**src/rtl/onehot_decoder_pkg.sv**
```systemverilog
// rtl/onehot_decoder_pkg.sv - shared state and mode encodings for the one-hot scan decoder
package onehot_decoder_pkg;

  typedef enum logic [1:0] {
    ST_IDLE   = 2'd0,
    ST_DIRECT = 2'd1,
    ST_SCAN   = 2'd2
  } state_e;

  localparam logic MODE_DIRECT = 1'b0;
  localparam logic MODE_SCAN   = 1'b1;

endpackage

```
**src/rtl/onehot_scan_decoder_dwell_timer.sv**
```systemverilog
// rtl/onehot_scan_decoder_dwell_timer.sv - reloadable dwell down-counter; expire while count is zero
module dwell_timer #(
  parameter int DWELL_W = 8
) (
  input  logic               clk,
  input  logic               rst,
  input  logic               load,
  input  logic               hold,
  input  logic [DWELL_W-1:0] load_val,
  output logic               expire
);

  logic [DWELL_W-1:0] cap_q, cap_d;
  logic [DWELL_W-1:0] cnt_q, cnt_d;

  always_comb begin
    cap_d = cap_q;
    cnt_d = cnt_q;
    if (load) begin
      cap_d = load_val;
      cnt_d = load_val;
    end else if (!hold) begin
      // expiry reloads the captured dwell so each index lasts dwell+1 cycles
      cnt_d = (cnt_q == '0) ? cap_q : cnt_q - 1'b1;
    end
  end

  always_ff @(posedge clk) begin
    if (rst) begin
      cap_q <= '0;
      cnt_q <= '0;
    end else begin
      cap_q <= cap_d;
      cnt_q <= cnt_d;
    end
  end

  assign expire = (cnt_q == '0);

endmodule

```
**src/rtl/onehot_scan_decoder.sv**
```systemverilog
// rtl/onehot_scan_decoder.sv - registered one-hot decoder with direct and dwell-timed scan modes
// Scan mode and the dwell timer exist only when ONEHOT_SCAN_DECODER_SCAN_EN is defined.
module onehot_scan_decoder
  import onehot_decoder_pkg::*;
#(
  parameter  int SEL_W      = 3,
  parameter  int DWELL_W    = 8,
  parameter  int ACTIVE_LOW = 1,
  localparam int OUT_W      = 2 ** SEL_W
) (
  input  logic               clk,
  input  logic               rst,
  input  logic               en_n,
  input  logic               load,
  input  logic               mode,
  input  logic [SEL_W-1:0]   sel,
  input  logic [DWELL_W-1:0] dwell,
  output logic [OUT_W-1:0]   dout,
  output logic [SEL_W-1:0]   idx,
  output logic               busy,
  output logic               wrap
);

  localparam logic [OUT_W-1:0] INACTIVE = {OUT_W{ACTIVE_LOW != 0}};

  function automatic logic [OUT_W-1:0] decode(input logic [SEL_W-1:0] i);
    logic [OUT_W-1:0] oh;
    oh    = '0;
    oh[i] = 1'b1;
    return (ACTIVE_LOW != 0) ? ~oh : oh;
  endfunction

  state_e           state_q, state_d;
  logic [SEL_W-1:0] idx_q, idx_d;
  logic [OUT_W-1:0] dout_q, dout_d;
  logic             mode_eff;
  logic             advance;
  logic             wrap_d;

`ifdef ONEHOT_SCAN_DECODER_SCAN_EN
  logic busy_q, wrap_q;
  logic expire;

  assign mode_eff = mode;

  dwell_timer #(
    .DWELL_W (DWELL_W)
  ) u_dwell_timer (
    .clk      (clk),
    .rst      (rst),
    .load     (load && (mode == MODE_SCAN)),
    .hold     (load || en_n || (state_q != ST_SCAN)),
    .load_val (dwell),
    .expire   (expire)
  );

  // a same-cycle load wins over expiry, so no advance and no wrap from that cycle
  assign advance = (state_q == ST_SCAN) && !en_n && expire && !load;
  assign busy    = busy_q;
  assign wrap    = wrap_q;
`else
  logic unused_scan_inputs;

  assign unused_scan_inputs = ^{mode, dwell};
  assign mode_eff           = MODE_DIRECT;
  assign advance            = 1'b0;
  assign busy               = 1'b0;
  assign wrap               = 1'b0;
`endif

  always_comb begin
    state_d = state_q;
    idx_d   = idx_q;
    wrap_d  = 1'b0;
    if (load) begin
      idx_d   = sel;
      state_d = (mode_eff == MODE_SCAN) ? ST_SCAN : ST_DIRECT;
    end else if (advance) begin
      idx_d  = idx_q + 1'b1;
      wrap_d = (idx_q == SEL_W'(OUT_W - 1));
    end
    dout_d = (en_n || (state_d == ST_IDLE)) ? INACTIVE : decode(idx_d);
  end

  always_ff @(posedge clk) begin
    if (rst) begin
      state_q <= ST_IDLE;
      idx_q   <= '0;
      dout_q  <= INACTIVE;
`ifdef ONEHOT_SCAN_DECODER_SCAN_EN
      busy_q  <= 1'b0;
      wrap_q  <= 1'b0;
`endif
    end else begin
      state_q <= state_d;
      idx_q   <= idx_d;
      dout_q  <= dout_d;
`ifdef ONEHOT_SCAN_DECODER_SCAN_EN
      busy_q  <= (state_d == ST_SCAN);
      wrap_q  <= wrap_d;
`endif
    end
  end

  assign dout = dout_q;
  assign idx  = idx_q;

endmodule

```
**config.mk**
```make
export PLATFORM = ihp-sg13g2
export DESIGN_NAME = onehot_scan_decoder
export DESIGN_NICKNAME = d
export VERILOG_FILES = /design/src/rtl/onehot_decoder_pkg.sv /design/src/rtl/onehot_scan_decoder_dwell_timer.sv /design/src/rtl/onehot_scan_decoder.sv
export SDC_FILE = /design/constraint.sdc
export NUM_CORES = 1
export LEC_CHECK = 0
export BUFFER_PORTS_ARGS = -buffer_cell sg13g2_buf_2
export CAP_MARGIN = 20
export CORE_AREA = 20 20 83 86
export DETAILED_ROUTE_END_ITERATION = 7
export DIE_AREA = 0 0 103 106
export PLACE_DENSITY = 0.49
export REMOVE_ABC_BUFFERS = 1
export SYNTH_ARGS = -nofsm -noshare
export SYNTH_HDL_FRONTEND = slang
export SYNTH_SLANG_ARGS = --single-unit
export TNS_END_PERCENT = 1
```
**constraint.sdc**
```tcl
create_clock -name clk -period 0.8 [get_ports clk]
set_input_delay 0 -clock clk [delete_from_list [all_inputs] [get_ports clk]]
set_output_delay 0 -clock clk [all_outputs]
set_load 0.05 [all_outputs]
```
==> results of run 1 <==
per-stage QoR:
stage,std cells,util [%]
2_1_floorplan,64,-
3_3_place_gp,83,33.08
3_5_place_dp,83,33.08
4_1_cts,88,34.38
5_1_grt,90,34.81
6_report,90,34.81
worst max-delay path, cell delays in order, from the launching register on:
cell,delay [ns]
dfrbpq_1,0.19
mux2_2,0.15
nor4_2,0.23
nand2_1,0.08
Yosys cell counts:
master     n  area share, %
tielo      1           0.72
nor3_1     3            2.7
nand2b_1   2            1.8
o21ai_1    3            2.7
mux2_1     1            1.8
or3_1      1            1.3
nand3b_1   2            2.5
and3_1     1            1.3
nor2_1     4            2.9
inv_1      2            1.1
nand2_1   10            7.2
buf_2      1           0.90
tiehi      1           0.72
nor4_2     1            2.2
a21oi_1    2            1.8
nor2b_1    1           0.90
dfrbpq_1  13             63
nand3_1    1           0.90
buf_1      2            1.4
a21o_1     1            1.3
or2_1      1           0.90
per-layer routing:
metal	part of all wire, %	track usage (%)
Metal2	48	5.379
Metal3	52	4.411
Metal4	0.23	0
Metal5	0	0
cells by family after synthesis:
kind of cell | share of synthesized area, %
buf+inv | 3.417
mux | 1.799
other cells | 1.439
flops | 63.13
simple gates | 24.46
compound gates | 5.755
cell type report:
class / count / area, sq um
Clock inverter: 1 / 5.443
Timing Repair Buffer: 22 / 199.6
Clock buffer: 3 / 27.22
Multi-Input combinational cell: 34 / 324.8
Sequential cell: 13 / 636.9
Inverter: 2 / 10.89
Fill cell: 258 / 2460
Tie cell: 15 / 108.9
cell usage in the layout, fill, tap and decap left out, drive strengths merged:
cell type,synthesis,layout
nand3b,2,2
nand3,1,1
o21ai,3,3
nand2,10,10
and3,1,1
mux2,1,1
nor4,1,1
nor2,4,4
nand2b,2,2
nor2b,1,1
tielo,1,2
dlygate4sd3,0,1
dfrbpq,13,13
buf,3,24
inv,2,3
a21oi,2,2
tiehi,1,13
nor3,3,3
a21o,1,1
or2,1,1
or3,1,1
what timing repair did:
action                     4_1_cts  5_1_grt
hold buffers                     1        0
setup buffers                    0        2
hold endpoints to repair         5        0
resized for setup                0        1
setup endpoints to repair        0        4
flip-flops by register name (all words and copies together), names as in the netlist:
signal,count
idx,3
state_q,2
dout,8
worst paths after layout:
kind,from,endpoint,slack [ns],cells past startpoint
max,idx[0],dout[6],0.02,3
min,sel[1],idx[1],0.02,3
max reg2reg,idx[0],dout[6],0.02,3
min reg2reg,state_q[1],state_q[1],0.31,2
power groups by stage:
stage | Clock, mW | Sequential (mW) | Combinational, mW
2_1_floorplan | 0 | 0.878 | 0.0477
3_3_place_gp | 0 | 0.857 | 0.108
3_5_place_dp | 0 | 0.857 | 0.109
4_1_cts | 0.224 | 0.839 | 0.113
5_1_grt | 0.245 | 0.839 | 0.128
6_report | 0.206 | 0.841 | 0.117
==> run metrics, run 1 <==
total number of vias=424; initial DRC count=12; DR WL/cell=19.13 um; Max FO, Critical Path=4; Routed WL=1722 um; Routed Antenna Nets=0; row cnt=16; Arr. time, crit path=0.82 ns; nets=107; Final Max Slew Viols=0; DR vias/cell=4.711; RSZ-0062 raised after global routing=true; Clock Skew=0.006930 ns; Mean Syn Cell Area=18.68 sq um; final hold slack=0.02021 ns; Clock Power Share=17.7%; critical path data required time=0.85 ns; IO Pins=29; post-layout minimum cycle time=0.7770 ns; Max Fclk=1287 MHz; chip width=103 um; static leakage=155.8 nW; Metal3 routed WL=888 um; pwr dens=886.0 nW/um^2; vias in the first global route=460; worst setup margin=0.02302 ns; Clk pin slew, worst setup/hold paths=0.08 ns; Metal4 WL post-DR=4 um; total power=1.164 mW; Switching Fraction=17.90%; Flop pwr share=72.3%; setup_tns=0 ns; Die Span Y=106 um; period utilization=97.12%; Max-Cap Viols=0; Yosys cell types=21; Overall Global Routing Usage=2.418%; die area=10920 sq um; n_taps=0; clock root buffer=buf_2; Gate power share=10.0%; status=complete, no violations; critical path class=flip-flop to flip-flop; input/output buffers=17; Core Box Area=3774 sq um; first-pass GRT wire length=2714 um; Int Pwr=0.9553 mW; # setup viols final=0; share of cells above drive strength 1=24.44%; yosys warns=1; GPL Wtd Cong=0.4925; DR pass1 iterations=4; Num CTS Buffers=3; CTS max path bufs=2; largest net degree at the start of global routing=8; Gate Count Post-Synth=54; worst skew pair latency=0.17 ns; initial core utilization=26.73%; DP Area=1248 sq um; max-fanout violation count=0; P&R area growth vs syn=30.22%; CP Launch Type=flip-flop; Worst VDD drop=3.443 mV; CTS tree=built; Worst Tran Pin Value=0.2073 ns; Seq/Total Area, Yosys=63.13%; CP endpoint kind=flip-flop; HP Class=input pin to flip-flop; fin area=1314 sq um; flops & latches, synth=13; slew margin rel.=91.73%; Fin. Hold Viols=0; Mapped Area=1009 sq um; DRC Markers=0; Congestion Overflow GR=0; initial antenna violation count=0; Switch Pwr=0.2084 mW; clk sinks=13; ant diodes=0; post-detail-place hpwl=1406 um; post-place setup slack=0.04311 ns; H-tree levels=1; WL Metal2=829 um
Power figures use the tool's default switching activity.
==> run 2, diff against run 1 <==
CELL_PAD_IN_SITES_DETAIL_PLACEMENT = 1   (was default)
CELL_PAD_IN_SITES_GLOBAL_PLACEMENT = 1   (was default)
PLACE_DENSITY = 0.61   (was 0.49)
==> run 2 against run 1 <==
Cell area up 2.6%. Maximum frequency up 4.6%. Clock skew down 0.0065 ns. Via count down 4.0%. Die area unchanged. Combinational power up 5%. Critical path type unchanged. Critical endpoint unchanged.
==> run metrics, run 2 (synthesis results as in run 1) <==
first-pass GRT wire length=2952 um (was 2714 um); Die Span Y=106 um (unchanged); GPL Wtd Cong=0.5072 (was 0.4925); crit path buf inv count=0 (unchanged); n_taps=0 (unchanged); initial core utilization=26.73% (unchanged); total power=1.170 mW (was 1.164 mW); Max Fclk=1346 MHz (was 1287 MHz); CP Cell Sequence=mux2_1 -> nor4_2 -> nand2_1 (was mux2_2 -> nor4_2 -> nand2_1); Flop pwr share=71.9% (was 72.3%); R2R cell count=3 (unchanged); CP endpoint kind=flip-flop (unchanged); Num CTS Buffers=3 (unchanged); ant diodes=0 (unchanged); critical path class=flip-flop to flip-flop (unchanged); slew margin rel.=92.05% (was 91.73%); DR pass1 iterations=2 (was 4); pwr dens=868.1 nW/um^2 (was 886.0 nW/um^2); row cnt=16 (unchanged); Core Box Area=3774 sq um (unchanged); die area=10920 sq um (unchanged); post-layout minimum cycle time=0.7429 ns (was 0.7770 ns); Largest stage delay, worst path=0.20 ns (was 0.23 ns); fin area=1348 sq um (was 1314 sq um); RR Endpoint=dout[6] (unchanged); DRC Markers=0 (unchanged); CP Launch Type=flip-flop (unchanged); Placed Cells incl. Taps=83 (unchanged); most frequent cells in the layout=buf_2 (21), dfrbpq_1 (13), tiehi (13) (was buf_2 (20), dfrbpq_1 (13), tiehi (13)); CTS max path bufs=2 (unchanged); vias in the first global route=483 (was 460); DP Area=1250 sq um (was 1248 sq um); max reg flops=8 (unchanged); # setup viols final=0 (unchanged); final hold slack=0.03753 ns (was 0.02021 ns); Gate power share=10.5% (was 10.0%); Max-Cap Viols=0 (unchanged); CP delay by family, top=simple AND/OR/NAND/NOR gates (unchanged); initial antenna violation count=0 (unchanged); Max FO, Critical Path=4 (unchanged); fill count=282 (was 258); chip width=103 um (unchanged); hold path cells=3 (unchanged); Clock Skew=0.0004443 ns (was 0.006930 ns); hold path start=en_n (was sel[1]); Int Pwr=0.9612 mW (was 0.9553 mW); CTS tree=built (unchanged); period utilization=92.86% (was 97.12%); IO Pins=29 (unchanged); most common cell after layout, fill and taps aside=buf_2 (unchanged); HP Class=input pin to flip-flop (unchanged); status=complete, no violations (unchanged); Switch Pwr=0.2089 mW (was 0.2084 mW); Overall Global Routing Usage=2.639% (was 2.418%); critical path data required time=0.85 ns (about the same); Congestion Overflow GR=0 (unchanged); input/output buffers=17 (unchanged); Clk pin slew, worst setup/hold paths=0.07 ns (was 0.08 ns); Final Max Slew Viols=0 (unchanged); post_cts resized=0 (unchanged); RSZ-0062 raised after global routing=true (unchanged); clk sinks=13 (unchanged); Worst Tran Pin Value=0.1993 ns (was 0.2073 ns); max-fanout violation count=0 (unchanged); DR WL/cell=20.22 um (was 19.13 um); Hold EP=dout[2] (was idx[1]); clock root buffer=buf_2 (unchanged); worst setup margin=0.05709 ns (was 0.02302 ns); nets=108 (was 107); P&R area growth vs syn=33.63% (was 30.22%); worst skew pair latency=0.17 ns (about the same); Worst VDD drop=4.450 mV (was 3.443 mV); Routed Antenna Nets=0 (unchanged); Arr. time, crit path=0.80 ns (was 0.82 ns); initial DRC count=25 (was 12); flop2flop setup slack=0.06 ns (was 0.02 ns); share of cells above drive strength 1=24.18% (was 24.44%); total number of vias=407 (was 424); Fin. Hold Viols=0 (unchanged); H-tree levels=1 (unchanged); Switching Fraction=17.85% (was 17.90%); post-place setup slack=0.05617 ns (was 0.04311 ns); Setup Fix Bufs, Post-CTS=0 (unchanged); Final Non-Filler Cells=91 (was 90); CP max-delay cell=dfrbpq_1 (was nor4_2); reg2reg start=idx[0] (unchanged); Clock Power Share=17.7% (about the same); Routed WL=1840 um (was 1722 um); DR vias/cell=4.473 (was 4.711); static leakage=148.0 nW (was 155.8 nW); largest net degree at the start of global routing=9 (was 8); post-detail-place hpwl=1502 um (was 1406 um)
-- run 2: cell count changes in the layout (fill, tap and decap cells not counted), sizes merged --
cell,previous run,this run
buf,24,22
dlygate4sd3,1,4
-- run 2: worst max path at each step --
stage          endpoint  slack, ns   start  cells after the start
6_report        dout[6]       0.06  idx[0]                      3
3_3_place_gp    dout[0]       0.07  idx[0]                      3
4_1_cts         dout[6]       0.04  idx[0]                      3
5_1_grt         dout[0]     -0.007  idx[0]                      3
2_1_floorplan   dout[0]      -0.02  idx[0]                      3
3_5_place_dp    dout[6]       0.06  idx[0]                      3
-- run 2: per-stage QoR --
stage	TNS (ns)	utilization, %
final	0	35.72
after global routing	-0.006620	35.72
after CTS	0	34.42
after detailed placement	0	33.13
after global placement	0	33.13
after floorplan	-0.05116	-
-- run 2: what timing repair did --
action                                  4_1_cts  5_1_grt
hold buffers                                  1        3
endpoints found under the setup margin        0        1
endpoints found under the hold margin         4        3
-- run 2: worst reg2reg max path: stages (launching register included) --
cell	delay, ns
dfrbpq_1	0.20
mux2_1	0.15
nor4_2	0.20
nand2_1	0.08
-- run 2: power groups by stage --
stage               registers (mW)  logic, mW  clock network [mW]
floorplan                    0.878     0.0477                   0
global placement             0.857      0.110                   0
detailed placement           0.857      0.111                   0
CTS                          0.839      0.115               0.225
global route                 0.839      0.134               0.253
finish                       0.841      0.123               0.207
-- run 2: metal layers --
metal	GRT usage, %	wire length [um]	up-vias
Metal1	-	-	243
Metal2	6.621	1004	164
Metal3	4.279	836	0
Metal4	0	0	0
Metal5	0	0	-
-- run 2: cell type report --
type / count / area, sq um / share of cell area (%)
Multi-Input combinational cell: 34 / 323.0 / 23.96
Sequential cell: 13 / 636.9 / 47.24
Clock buffer: 3 / 27.22 / 2.019
Tie cell: 15 / 108.9 / 8.075
Inverter: 2 / 10.89 / 0.8075
Timing Repair Buffer: 23 / 235.9 / 17.50
Clock inverter: 1 / 5.443 / 0.4038
==> run 3, diff against run 2 <==
PLACE_DENSITY = default   (was 0.61)
PLACE_DENSITY_LB_ADDON = 0.15   (was default)
==> run 3 against run 2 <==
Final cell count shrank 2.2%. Via count grew 4.4%. Sequential share of layout area grew 1.2 points. Hold slack lost 0.011 ns. Sequential power is essentially flat. Global-route usage shrank 0.058 points. Total power shrank 0.43%. Clock skew is essentially flat. Wire length shrank 2.6%. Highest routed layer is now Metal4.
==> run metrics, run 3 (synthesis results as in run 1) <==
Largest stage delay, worst path=0.22 ns (was 0.20 ns); CP endpoint kind=flip-flop (unchanged); CP Cell Sequence=mux2_1 -> nor4_2 -> nand2_1 (unchanged); fin util=34.81% (was 35.72%); critical path data required time=0.86 ns (was 0.85 ns); worst setup margin=0.04838 ns (was 0.05709 ns); Placed Cells incl. Taps=83 (unchanged); H-tree levels=1 (unchanged); Die Span Y=106 um (unchanged); Switching Fraction=18.00% (was 17.85%); Routed Antenna Nets=0 (unchanged); input/output buffers=17 (unchanged); period utilization=93.95% (was 92.86%); Arr. time, crit path=0.81 ns (was 0.80 ns); CTS max path bufs=2 (unchanged); RR Endpoint=dout[6] (unchanged); DR pass1 iterations=2 (unchanged); IO Pins=29 (unchanged); post-layout minimum cycle time=0.7516 ns (was 0.7429 ns); Worst Tran Pin Value=0.2176 ns (was 0.1993 ns); initial antenna violation count=0 (unchanged); Num CTS Buffers=3 (unchanged); max-fanout violation count=0 (unchanged); share of cells above drive strength 1=23.60% (was 24.18%); DRC Markers=0 (unchanged); clock root buffer=buf_2 (unchanged); Worst VDD drop=2.224 mV (was 4.450 mV); # setup viols final=0 (unchanged); DR vias/cell=4.775 (was 4.473); Flop pwr share=72.2% (was 71.9%); sequential cell area=636.9 sq um (unchanged); Congestion Overflow GR=0 (unchanged); worst skew pair latency=0.17 ns (about the same); ant diodes=0 (unchanged); total power=1.165 mW (was 1.170 mW); row cnt=16 (unchanged); Metal4 WL post-DR=10 um (was 0 um); n_taps=0 (unchanged); max reg flops=8 (unchanged); Final Max Slew Viols=0 (unchanged); Fin. Hold Viols=0 (unchanged); Metal3 routed WL=843 um (was 836 um); Max FO, Critical Path=4 (unchanged); nets=106 (was 108); fill count=279 (was 282); final hold slack=0.02700 ns (was 0.03753 ns); crit path from=idx[0] (unchanged); CTS tree=built (unchanged); Clk pin slew, worst setup/hold paths=0.07 ns (about the same); WL Metal2=939 um (was 1004 um); Clock Power Share=17.9% (was 17.7%); chip width=103 um (unchanged); Overall Global Routing Usage=2.582% (was 2.639%); static leakage=149.9 nW (was 148.0 nW); first-pass GRT wire length=2944 um (was 2952 um); setup_tns=0 ns (unchanged); die area=10920 sq um (unchanged); post-place setup slack=0.03668 ns (was 0.05617 ns); Switch Pwr=0.2097 mW (was 0.2089 mW); initial core utilization=26.73% (unchanged); most frequent cells in the layout=buf_2 (20), dfrbpq_1 (13), tiehi (13) (was buf_2 (21), dfrbpq_1 (13), tiehi (13)); critical path class=flip-flop to flip-flop (unchanged); crit path capture=dout[6] (unchanged); CP delay by family, top=simple AND/OR/NAND/NOR gates (unchanged); HP Class=input pin to flip-flop (unchanged); Max-Cap Viols=0 (unchanged); initial DRC count=15 (was 25); crit path buf inv count=0 (unchanged); Routed WL=1792 um (was 1840 um); top routing layer used=Metal4 (was Metal3); most common cell after layout, fill and taps aside=buf_2 (unchanged); Int Pwr=0.9553 mW (was 0.9612 mW); largest net degree at the start of global routing=9 (unchanged); slew margin rel.=91.32% (was 92.05%); DR WL/cell=20.13 um (was 20.22 um); reg2reg start=idx[0] (unchanged); RSZ-0062 raised after global routing=true (unchanged); Multi-input gate area=323.0 sq um (unchanged); Max Fclk=1330 MHz (was 1346 MHz); flop2flop setup slack=0.05 ns (was 0.06 ns); critical path depth in cells=3 (unchanged); Gate power share=9.9% (was 10.5%); vias in the first global route=500 (was 483); Final Non-Filler Cells=89 (was 91); CP Launch Type=flip-flop (unchanged); pwr dens=887.0 nW/um^2 (was 868.1 nW/um^2); DP Area=1248 sq um (was 1250 sq um); Core Box Area=3774 sq um (unchanged); total number of vias=425 (was 407); fin area=1314 sq um (was 1348 sq um); GPL Wtd Cong=0.4906 (was 0.5072); clk sinks=13 (unchanged); status=complete, no violations (unchanged); P&R area growth vs syn=30.22% (was 33.63%); CP max-delay cell=nor4_2 (was dfrbpq_1); Clock Skew=0.0006202 ns (was 0.0004443 ns); R2R cell count=3 (unchanged)
## run 3: repair_timing
action / 4_1_cts / 5_1_grt
hold buffers: 2 / 0
setup buffers: 0 / 0
setup endpoints to repair: 0 / 4
resized for setup: 0 / 0
endpoints found under the hold margin: 4 / 0
## run 3: worst min-delay path: stages
cell and delay, ns:
buf_2 0.08, nand2_1 0.04, a21oi_1 0.05
## run 3: power groups by stage
stage	combinational (mW)	sequential, mW	clock [mW]
after floorplan	0.0477	0.878	0
after global placement	0.110	0.857	0
after detailed placement	0.111	0.857	0
after CTS	0.117	0.839	0.224
after global routing	0.127	0.838	0.252
final	0.116	0.841	0.209
## run 3: worst min-delay path by stage
stage / from / endpoint / slack [ns] / cells past startpoint
CTS: sel[1] / idx[1] / 0.02 / 3
floorplan: rst / idx[1] / 0.05 / 1
detailed placement: load / state_q[1] / 0.17 / 2
global placement: load / state_q[1] / 0.17 / 2
global route: sel[1] / idx[1] / 0.01 / 3
finish: sel[1] / idx[1] / 0.03 / 3
## run 3: area by class of cell
class	count	share of cell area, %
Timing Repair Buffer	21	15.33
Inverter	2	0.8287
Clock inverter	1	0.4144
Sequential cell	13	48.48
Clock buffer	3	2.072
Tie cell	15	8.287
Multi-Input combinational cell	34	24.59
## run 3: metal layers
| metal | vias to the layer above | GRT usage, % |
|---|---|---|
| Metal3 | 2 | 4.180 |
| Metal4 | 0 | 0 |
| Metal2 | 183 | 6.483 |
| Metal1 | 240 | - |
| Metal5 | - | 0 |
